## src/rtl/mux_channel_scanner_if.sv

```systemverilog
// Handshake and mux-side signals between a scan controller and its environment.
// The master modport is the environment (requester plus the mux itself); the scanner is the slave.
interface mux_channel_scanner_if;
    logic       start;
    logic       continuous;
    logic [3:0] en_mask;
    logic       mux_o;
    logic       s1;
    logic       s0;
    logic       busy;
    logic       done;
    logic [3:0] sample;
    logic       changed;

    modport master (
        output start, continuous, en_mask, mux_o,
        input  s1, s0, busy, done, sample, changed
    );

    modport slave (
        input  start, continuous, en_mask, mux_o,
        output s1, s0, busy, done, sample, changed
    );
endinterface

```

## src/rtl/mux_channel_scanner.sv

```systemverilog
// Walks the enabled inputs of a 4:1 mux in ascending order, samples its output for each
// and commits the bits into a snapshot word with a start/done handshake.
module mux_channel_scanner #(
    parameter int unsigned SETTLE_CYCLES = 0,
    parameter int unsigned CNT_W         = 4
) (
    input logic                  clk,
    input logic                  rst_n,
    mux_channel_scanner_if.slave bus
);

    typedef enum logic [1:0] {
        IDLE   = 2'd0,
        SETTLE = 2'd1,
        SAMPLE = 2'd2
    } state_e;

    localparam logic [CNT_W-1:0] SETTLE_LOAD = CNT_W'(SETTLE_CYCLES);
    localparam state_e           FIRST_STATE = (SETTLE_CYCLES == 0) ? SAMPLE : SETTLE;

    state_e           state_q, state_d;
    logic [3:0]       mask_q, mask_d;
    logic [3:0]       scratch_q, scratch_d;
    logic [CNT_W-1:0] cnt_q, cnt_d;
    logic [1:0]       sel_q, sel_d;
    logic             done_q, done_d;
    logic [3:0]       sample_q, sample_d;
    logic             changed_q, changed_d;

    logic [3:0]       scratch_w;
    logic [3:0]       higher_w;
    logic [3:0]       commit_w;

    function automatic logic [1:0] lowest_idx(input logic [3:0] m);
        if (m[0])      return 2'd0;
        else if (m[1]) return 2'd1;
        else if (m[2]) return 2'd2;
        else           return 2'd3;
    endfunction

    // Channels strictly above idx; empty above 3, so the walk never wraps.
    function automatic logic [3:0] above_mask(input logic [1:0] idx);
        case (idx)
            2'd0:    return 4'b1110;
            2'd1:    return 4'b1100;
            2'd2:    return 4'b1000;
            default: return 4'b0000;
        endcase
    endfunction

    always_comb begin
        // NOTE: every signal gets a default first, so no path through the case infers a latch.
        state_d   = state_q;
        mask_d    = mask_q;
        scratch_d = scratch_q;
        cnt_d     = cnt_q;
        sel_d     = sel_q;
        done_d    = 1'b0;
        sample_d  = sample_q;
        changed_d = changed_q;

        scratch_w        = scratch_q;
        scratch_w[sel_q] = bus.mux_o;
        higher_w         = mask_q & above_mask(sel_q);
        commit_w         = (sample_q & ~mask_q) | (scratch_w & mask_q);

        case (state_q)
            IDLE: begin
                if (bus.start) begin
                    if (bus.en_mask != 4'b0000) begin
                        mask_d  = bus.en_mask;
                        sel_d   = lowest_idx(bus.en_mask);
                        cnt_d   = SETTLE_LOAD;
                        state_d = FIRST_STATE;
                    end else begin
                        done_d    = 1'b1;
                        changed_d = 1'b0;
                    end
                end
            end

            SETTLE: begin
                cnt_d = cnt_q - CNT_W'(1);
                if (cnt_q <= CNT_W'(1)) begin
                    state_d = SAMPLE;
                end
            end

            SAMPLE: begin
                scratch_d = scratch_w;
                if (higher_w != 4'b0000) begin
                    sel_d   = lowest_idx(higher_w);
                    cnt_d   = SETTLE_LOAD;
                    state_d = FIRST_STATE;
                end else begin
                    sample_d  = commit_w;
                    changed_d = (commit_w != sample_q);
                    done_d    = 1'b1;
                    // The mask is relatched only here, so mid-scan mask edits never leak in.
                    if (bus.continuous && (bus.en_mask != 4'b0000)) begin
                        mask_d  = bus.en_mask;
                        sel_d   = lowest_idx(bus.en_mask);
                        cnt_d   = SETTLE_LOAD;
                        state_d = FIRST_STATE;
                    end else begin
                        state_d = IDLE;
                    end
                end
            end

            default: state_d = IDLE;
        endcase
    end

    always_ff @(posedge clk or negedge rst_n) begin
        if (!rst_n) begin
            state_q   <= IDLE;
            mask_q    <= 4'b0000;
            scratch_q <= 4'b0000;
            cnt_q     <= '0;
            sel_q     <= 2'd0;
            done_q    <= 1'b0;
            sample_q  <= 4'b0000;
            changed_q <= 1'b0;
        end else begin
            // NOTE: non-blocking assignments so every register updates from the same pre-edge values.
            state_q   <= state_d;
            mask_q    <= mask_d;
            scratch_q <= scratch_d;
            cnt_q     <= cnt_d;
            sel_q     <= sel_d;
            done_q    <= done_d;
            sample_q  <= sample_d;
            changed_q <= changed_d;
        end
    end

    assign bus.s1      = sel_q[1];
    assign bus.s0      = sel_q[0];
    assign bus.busy    = (state_q != IDLE);
    assign bus.done    = done_q;
    assign bus.sample  = sample_q;
    assign bus.changed = changed_q;

endmodule

```

## src/flat_wrapper.sv

```systemverilog
// flat-port wrapper written by rule: the top's interface ports become plain ports
module mux_channel_scanner_flat 
#(
    parameter int unsigned SETTLE_CYCLES = 0,
    parameter int unsigned CNT_W         = 4
)
  (clk, rst_n, bus_start, bus_continuous, bus_en_mask, bus_mux_o, bus_s1, bus_s0, bus_busy, bus_done, bus_sample, bus_changed);
  mux_channel_scanner_if bus_i ();
  input logic clk;
  input logic rst_n;
  input wire logic [$bits(bus_i.start)-1:0] bus_start;
  input wire logic [$bits(bus_i.continuous)-1:0] bus_continuous;
  input wire logic [$bits(bus_i.en_mask)-1:0] bus_en_mask;
  input wire logic [$bits(bus_i.mux_o)-1:0] bus_mux_o;
  output wire logic [$bits(bus_i.s1)-1:0] bus_s1;
  output wire logic [$bits(bus_i.s0)-1:0] bus_s0;
  output wire logic [$bits(bus_i.busy)-1:0] bus_busy;
  output wire logic [$bits(bus_i.done)-1:0] bus_done;
  output wire logic [$bits(bus_i.sample)-1:0] bus_sample;
  output wire logic [$bits(bus_i.changed)-1:0] bus_changed;
  assign bus_i.start = bus_start;
  assign bus_i.continuous = bus_continuous;
  assign bus_i.en_mask = bus_en_mask;
  assign bus_i.mux_o = bus_mux_o;
  assign bus_s1 = bus_i.s1;
  assign bus_s0 = bus_i.s0;
  assign bus_busy = bus_i.busy;
  assign bus_done = bus_i.done;
  assign bus_sample = bus_i.sample;
  assign bus_changed = bus_i.changed;
  mux_channel_scanner #(.SETTLE_CYCLES(SETTLE_CYCLES), .CNT_W(CNT_W)) u_core (.clk(clk), .rst_n(rst_n), .bus(bus_i));
endmodule
```

## config.mk

```make
export PLATFORM = asap7
export DESIGN_NAME = mux_channel_scanner_flat
export DESIGN_NICKNAME = d
export VERILOG_FILES = /design/src/rtl/mux_channel_scanner_if.sv /design/src/rtl/mux_channel_scanner.sv /design/src/flat_wrapper.sv
export SDC_FILE = /design/constraint.sdc
export NUM_CORES = 1
export LEC_CHECK = 0
export ABC_CLOCK_PERIOD_IN_PS = 193
export CAP_MARGIN = 20
export CELL_PAD_IN_SITES_DETAIL_PLACEMENT = 1
export CELL_PAD_IN_SITES_GLOBAL_PLACEMENT = 1
export CORE_MARGIN = 1
export CORE_UTILIZATION = 46
export CORNER = BC
export DETAILED_ROUTE_END_ITERATION = 6
export DONT_BUFFER_PORTS = 1
export PLACE_DENSITY_LB_ADDON = 0.1
export RECOVER_POWER = 25
export SETUP_SLACK_MARGIN = 5.0
export SLEW_MARGIN = 10
export SYNTH_ARGS = -nofsm -noshare
export SYNTH_HDL_FRONTEND = slang
export SYNTH_SLANG_ARGS = --single-unit
```

## constraint.sdc

```tcl
# times in ps, capacitances in fF
create_clock -name clk -period 193 [get_ports clk]
set_input_delay 38.6 -clock clk [delete_from_list [all_inputs] [get_ports clk]]
set_output_delay 38.6 -clock clk [all_outputs]
set_load 0.5 [all_outputs]
```

==> run_results.csv, run 1 <==
group,metric,value,unit
run_status,run_status,"completed",
final_layout,final_layout_size_suffix_gt1_share,27.7,%
critical_path,setup.worst_path.start_class,"flop",
grt,grt_usage,5.94,%
drt,route.vias.total,980,
logic_synthesis,synth_largest_type_area_fraction,42.3,%
min_path,worst_min_delay_path_class,"input port to flop",
logic_synthesis,post_synth_fa_ha_maj_area_fraction,0,%
logic_synthesis,ys_types,25,
clocking,cts_sinks,17,
logic_synthesis,yosys.area_share.xor_xnor,3.15,%
clocking,tritoncts,"built",
drt,initial_detailed_routing_violation_count,9,
clocking,cts_made_buffers,3,
critical_path,critical_path_arrival,203,ps
drt,detailedRoute.firstPassIterationCount,3,
sta,finalHoldViolations,0,
sta,transition_time_of_the_tightest_slew_check_pin,55.9,ps
logic_synthesis,main_combinational_cell_family_by_area_after_synthesis,"compound AO/OA/AOI/OAI gates",
final_layout,synthToLayoutAreaGrowth,15.1,%
placed_design,detailedPlace.worstSlack,13.9,ps
placed_design,post_dp_cell_area,17.0,um^2
grt,grt_ovf,0,
power,static_leakage,8.35,nW
logic_synthesis,share_of_the_synthesized_area_in_compound_gates_ao_oa_aoi_oai,23.5,%
drt,routed_via_density,5.70,
clocking,post-cts-setup-buffer-count,0,
clocking,cts-resized-gates,0,
grt,grt_max_degree,18,
logic_synthesis,synth_top_cell_by_area,"DFFASRHQNx1",
logic_synthesis,simple_gate_portion_of_the_synthesized_area,20.3,%
critical_path,cp_slowest_cell,"DFFASRHQNx1",
placed_design,routabilityCongestion,0.501,
grt,grt_pass1_wl,448,um
critical_path,maximum_fanout_along_the_worst_path,9,
final_layout,final.fill_count,235,
power,max-vdd-ir-drop,0.0224,V
sta,fin_skew,2.52,ps
run,max_cap_viol_count,0,
sta,max-slew-margin-rel,82.5,%
clocking,clk_pin_slew,23,ps
drt,post_dr_wirelength_cell,1.55,um
final_layout,final_core_utilization,54.1,%
floorplanning,core_area,32.5,um^2
floorplanning,boundaryPins,18,
sta,final_min_period,183,ps
clocking,cts_max_level,1,
sta,finalWorstSetupSlack,10.5,ps
floorplanning,initial_cell_density_of_the_core,47.0,%
critical_path,crit_path_max_incr_delay,45,ps
clocking,root_buffer,"BUFx2",
floorplanning,chipHeight,7.76,um
logic_synthesis,synthesis.yosys.warnings,1,
drt,ant_nets,0,
critical_path,required_time_of_the_worst_setup_path,214,ps
critical_path,critical_path.most_common_cell,"OA21x2",
floorplanning,die_width,7.76,um
critical_path,critPathKind,"flop to flop",
drt,finalWirelength,266,um
sta,fmax,5480,MHz
floorplanning,die_area,60.2,um^2
logic_synthesis,synth_area_per_cell,0.140,um^2
critical_path,crit_path_start,"u_core.sel_q[0]",
critical_path,crit_chain,"BUFx6f -> INVx8 -> OA21x2 -> OAI22x1 -> AO21x1 -> NAND2x1 -> OA21x2",
grt,grt_pass1_vias,1007,
critical_path,worst_setup_slack_for_register_to_register_paths,10,ps
sta,tns,0,ps
final_layout,antenna-diode-count,0,
clocking,clock_latency_reported_for_the_late_side_of_the_worst_skew_pair,33,ps
final_layout,multi_input_area,7.16,um^2
final_layout,layout.cells.most_common_list,"17 x DFFASRHQNx1, 17 x TIEHIx1, 14 x INVx1",
logic_synthesis,post_synth_main_area_contributors,"DFFASRHQNx1 42%, OA21x2 8.0%, NAND2x1 7.5%, OAI21x1 4.6%, INVx1 4.0%",
sta,timing.hold.ws,5.78,ps
sta,final.period_utilization,94.6,%
logic_synthesis,register_bit_total_from_synthesis,17,
min_path,worst_hold_startpoint,"bus_en_mask[3]",
sta,setup_repair_after_global_routing_missed_its_margin,"no",
power,power.density,54900,nW/um^2
placed_design,numPortBuffers,0,
logic_synthesis,synthCells,109,
clocking,clockBufferDepth,2,
final_layout,layout.area.seq,6.44,um^2
sta,number_of_endpoints_failing_setup_at_the_final_stage,0,
floorplanning,num_rows,21,
placed_design,dpl.hpwl,222,um
critical_path,r2r_start,"u_core.sel_q[0]",
logic_synthesis,yosysSeqAreaShare,42.3,%
final_layout,num-nets-final,140,
logic_synthesis,synth_area,15.3,um^2
drt,drc_errors,0,
sta,report.final.slew_viol_count,0,
final_layout,final_cell_area,17.6,um^2
critical_path,setup.worst_path.end_class,"flop",
-- routing by layer --
| layer | up-vias | track usage (%) | routed length (um) |
|---|---|---|---|
| M4 | 9 | 2.87 | 25 |
| M7 | - | 0 | 0 |
| M6 | 0 | 0 | 0 |
| M2 | 552 | 11.9 | 94 |
| M5 | 0 | 1.53 | 8 |
| M1 | 379 | - | - |
| M3 | 40 | 12.7 | 136 |
-- synth_stat cells (all sizes together) --
master / n
DFFASRHQN: 17
INV: 16
NAND2: 13
OA21: 12
BUF: 6
OAI21: 6
AND2: 5
AO21: 5
OR3: 5
NOR2: 4
AND3: 3
OR2: 3
XNOR2: 3
AOI211: 2
AOI21: 2
OAI22: 2
OR4: 2
AO221: 1
AOI221: 1
TIEHI: 1
-- registers in the layout (all words and copies together), names as in the netlist --
name and cells:
u_core.scratch_q 4, u_core.bus.changed 1, u_core.mask_q 4, u_core.state_q 1, u_core.bus.sample 4, u_core.sel_q 2
u_core.bus.done 1
-- final cells by class --
class                           count  share of cell area, %
Sequential cell                    17                   36.7
Timing Repair Buffer                7                   3.74
Tie cell                           17                   4.24
Multi-Input combinational cell     69                   40.8
Tap cell                           42                   6.98
Clock buffer                        4                   2.57
Inverter                           16                   4.98
-- path summary, 6_finish.rpt --
| check | to | depth (start not counted) |
|---|---|---|
| max | u_core.mask_q[0] | 7 |
| min | u_core.mask_q[3] | 1 |
| max reg2reg | u_core.mask_q[0] | 7 |
| min reg2reg | u_core.bus.changed | 1 |
| max in group asynchronous | u_core.mask_q[2] | 1 |
| min in group asynchronous | u_core.bus.sample[3] | 1 |
-- report_power, final --
group | leakage, nW | total, mW | internal (mW) | switching [mW]
registers | 2.07 | 0.306 | 0.240 | 0.0657
clock network | 0.359 | 0.0991 | 0.0560 | 0.0432
logic | 5.92 | 0.558 | 0.278 | 0.281
total | 8.35 | 0.964 | 0.574 | 0.390
-- logic make-up (layout without fill, tap and decap cells) --
kind of cell    count (synthesis)  count (layout)
simple gates                   35              35
compound gates                 31              31
buf+inv                        22              27
other cells                     1              17
xor+xnor                        3               3
flops                          17              17
-- through the flow --
stage,cells,power [mW]
after floorplan,125,0.839
after detailed placement,167,0.873
after global routing,172,1.00
final,172,0.964
after global placement,167,0.863
after CTS,172,0.972
-- critical path, delay by kind of cell, from the launching register on --
family | cells | cell delay [ps]
compound gates | 4 | 81
flops | 1 | 45
buf+inv | 2 | 26
simple gates | 1 | 14
-- repair_timing --
| action | 4_1_cts | 5_1_grt |
|---|---|---|
| setup endpoints to repair | 0 | 0 |
| hold endpoints to repair | 17 | 0 |
| hold buffers | 1 | 0 |
Power figures use the tool's default switching activity.
==> run 2, diff against run 1 <==
--- a/config.mk
+++ b/config.mk
@@ -14,7 +14,7 @@
 export CORNER = BC
 export DETAILED_ROUTE_END_ITERATION = 6
 export DONT_BUFFER_PORTS = 1
-export PLACE_DENSITY_LB_ADDON = 0.1
+export PLACE_DENSITY_LB_ADDON = 0.2
 export RECOVER_POWER = 25
 export SETUP_SLACK_MARGIN = 5.0
 export SLEW_MARGIN = 10
==> run 2 against run 1 <==
  * Sequential cell count did not move
  * Clock skew rose by 0.60 ps
  * Total power fell by 0.46%
  * Sequential power barely moved
  * Worst hold slack improved by 0.92 ps
  * Die area did not move
  * Wire length rose by 3.8%
  * Count of clock-buffer cells in the layout did not move
  * Critical endpoint is now u_core.bus.sample[3]
  * Largest power group unchanged
  * Highest routed layer unchanged
==> run_results.csv, run 2 (synthesis gave the netlist of run 1 again) <==
group,metric,value,unit
run_status,run_status,"completed",
floorplanning,die_area,60.2,um^2
placed_design,detailedPlace.worstSlack,7.69,ps
power,power.density,54200,nW/um^2
final_layout,num-nets-final,142,
critical_path,setup.worst_path.start_class,"flop",
final_layout,post_route_insts_no_fill,174,
drt,route.vias.total,978,
final_layout,final_cell_area,17.7,um^2
grt,grt_ovf,0,
power,power.share.sequential,32.2,%
final_layout,multi_input_area,7.23,um^2
critical_path,maximum_fanout_along_the_worst_path,10,
critical_path,required_time_of_the_worst_setup_path,213,ps
critical_path,critPathKind,"flop to flop",
clocking,root_buffer,"BUFx2",
drt,ant_nets,0,
grt,grt_max_degree,18,
sta,number_of_endpoints_failing_setup_at_the_final_stage,0,
grt,grt_usage,6.14,%
placed_design,numPortBuffers,0,
placed_design,post_dp_cell_area,17.1,um^2
sta,setup_repair_after_global_routing_missed_its_margin,"yes",
placed_design,routabilityCongestion,0.498,
power,static_leakage,8.44,nW
clocking,clk_pin_slew,23,ps
placed_design,dpl.hpwl,232,um
grt,grt_pass1_vias,1011,
placed_design,place_inst,168,
sta,fmax,5400,MHz
sta,final_min_period,185,ps
floorplanning,die_width,7.76,um
sta,fin_skew,3.11,ps
critical_path,crit_path_max_incr_delay,48,ps
critical_path,critical_path.most_common_cell,"OA21x2",
power,switching_share,41.4,%
power,power.net_switching,0.397,mW
floorplanning,boundaryPins,18,
floorplanning,chipHeight,7.76,um
floorplanning,initial_cell_density_of_the_core,47.0,%
sta,finalWorstSetupSlack,7.76,ps
power,p_comb_share,60.6,%
clocking,tritoncts,"built",
final_layout,synthToLayoutAreaGrowth,16.1,%
final_layout,final.fill_count,239,
clocking,clockBufferDepth,2,
floorplanning,core_area,32.5,um^2
sta,report.final.slew_viol_count,0,
critical_path,worst_setup_slack_for_register_to_register_paths,8,ps
final_layout,layout.area.seq,6.44,um^2
drt,detailedRoute.firstPassIterationCount,3,
sta,max-slew-margin-rel,82.9,%
power,clkPwrFrac,7.2,%
clocking,clock_latency_reported_for_the_late_side_of_the_worst_skew_pair,33,ps
drt,drc_errors,0,
critical_path,cp_slowest_cell,"DFFASRHQNx1",
clocking,cts_sinks,17,
drt,post_dr_wirelength_cell,1.59,um
clocking,cts_max_level,1,
drt,initial_detailed_routing_violation_count,44,
run,max_cap_viol_count,0,
final_layout,antenna-diode-count,0,
sta,finalHoldViolations,0,
sta,tns,0,ps
drt,routed_via_density,5.62,
critical_path,crit_chain,"BUFx6f -> INVx8 -> OA21x2 -> OAI22x1 -> OR2x2 -> OR3x1 -> OA21x2",
final_layout,final_layout_size_suffix_gt1_share,30.3,%
power,cell_internal_pwr,0.562,mW
critical_path,setup.worst_path.end_class,"flop",
min_path,worst_min_delay_path_class,"input port to flop",
floorplanning,num_rows,21,
critical_path,critical_path_arrival,205,ps
grt,grt_pass1_wl,456,um
clocking,cts_made_buffers,3,
sta,transition_time_of_the_tightest_slew_check_pin,54.7,ps
final_layout,layout.cells.most_common_list,"17 x DFFASRHQNx1, 17 x TIEHIx1, 14 x INVx1",
sta,final.period_utilization,96.0,%
power,max-vdd-ir-drop,0.0191,V
drt,finalWirelength,276,um
run 2: power by group through the flow:
stage	clock, mW	combinational, mW	sequential, mW
after global placement	0	0.548	0.320
after detailed placement	0	0.557	0.322
after floorplan	0	0.534	0.305
after CTS	0.0697	0.579	0.309
final	0.0689	0.582	0.309
after global routing	0.0731	0.609	0.314
run 2: cell type report:
type	instances	share of cell area [%]
repair buffers	9	5.02
tie cells	17	4.20
flip-flops and latches	17	36.4
inverters	16	4.94
well taps	42	6.92
clock buffers	4	1.65
multi-input cells	69	40.9
run 2: stage by stage:
step,power (mW),utilization [%],hold WS (ps)
floorplan,0.839,-,21.7
CTS,0.958,54.3,6.47
detailed placement,0.880,52.7,22.1
global placement,0.869,52.7,22.1
global route,0.996,54.5,5.14
finish,0.959,54.5,6.70
run 2: worst paths after layout:
check	from	endpoint	cells past startpoint
max in group asynchronous	rst_n	u_core.mask_q[1]	1
worst min register to register	u_core.bus.changed	u_core.bus.changed	1
worst max register to register	u_core.sel_q[0]	u_core.bus.sample[3]	7
worst min-delay path	bus_en_mask[3]	u_core.mask_q[3]	1
min in group asynchronous	rst_n	u_core.scratch_q[0]	1
worst max-delay path	u_core.sel_q[0]	u_core.bus.sample[3]	7
run 2: worst max-delay path, delay by kind of cell (launching register included):
kind                   cells  cell delay (ps)
AOI/OAI and AO/OA          3               47
buffers and inverters      2               26
DFF                        1               48
and+or+nand+nor            2               48
run 2: metal layers:
layer / vias up / routed length, um / GRT usage, % / part of all wire (%)
M7: - / 0 / 0 / 0
M6: 0 / 0 / 0 / 0
M5: 0 / 10 / 1.96 / 3.6
M4: 10 / 23 / 2.38 / 8.3
M3: 35 / 146 / 13.7 / 53
M2: 550 / 96 / 11.8 / 35
M1: 383 / - / - / -
run 2: what timing repair did:
action	4_1_cts	5_1_grt
endpoints found under the setup margin	5	5
resized for setup	0	2
setup buffers	1	0
pin swaps	0	0
hold buffers	1	0
hold endpoints to repair	17	0
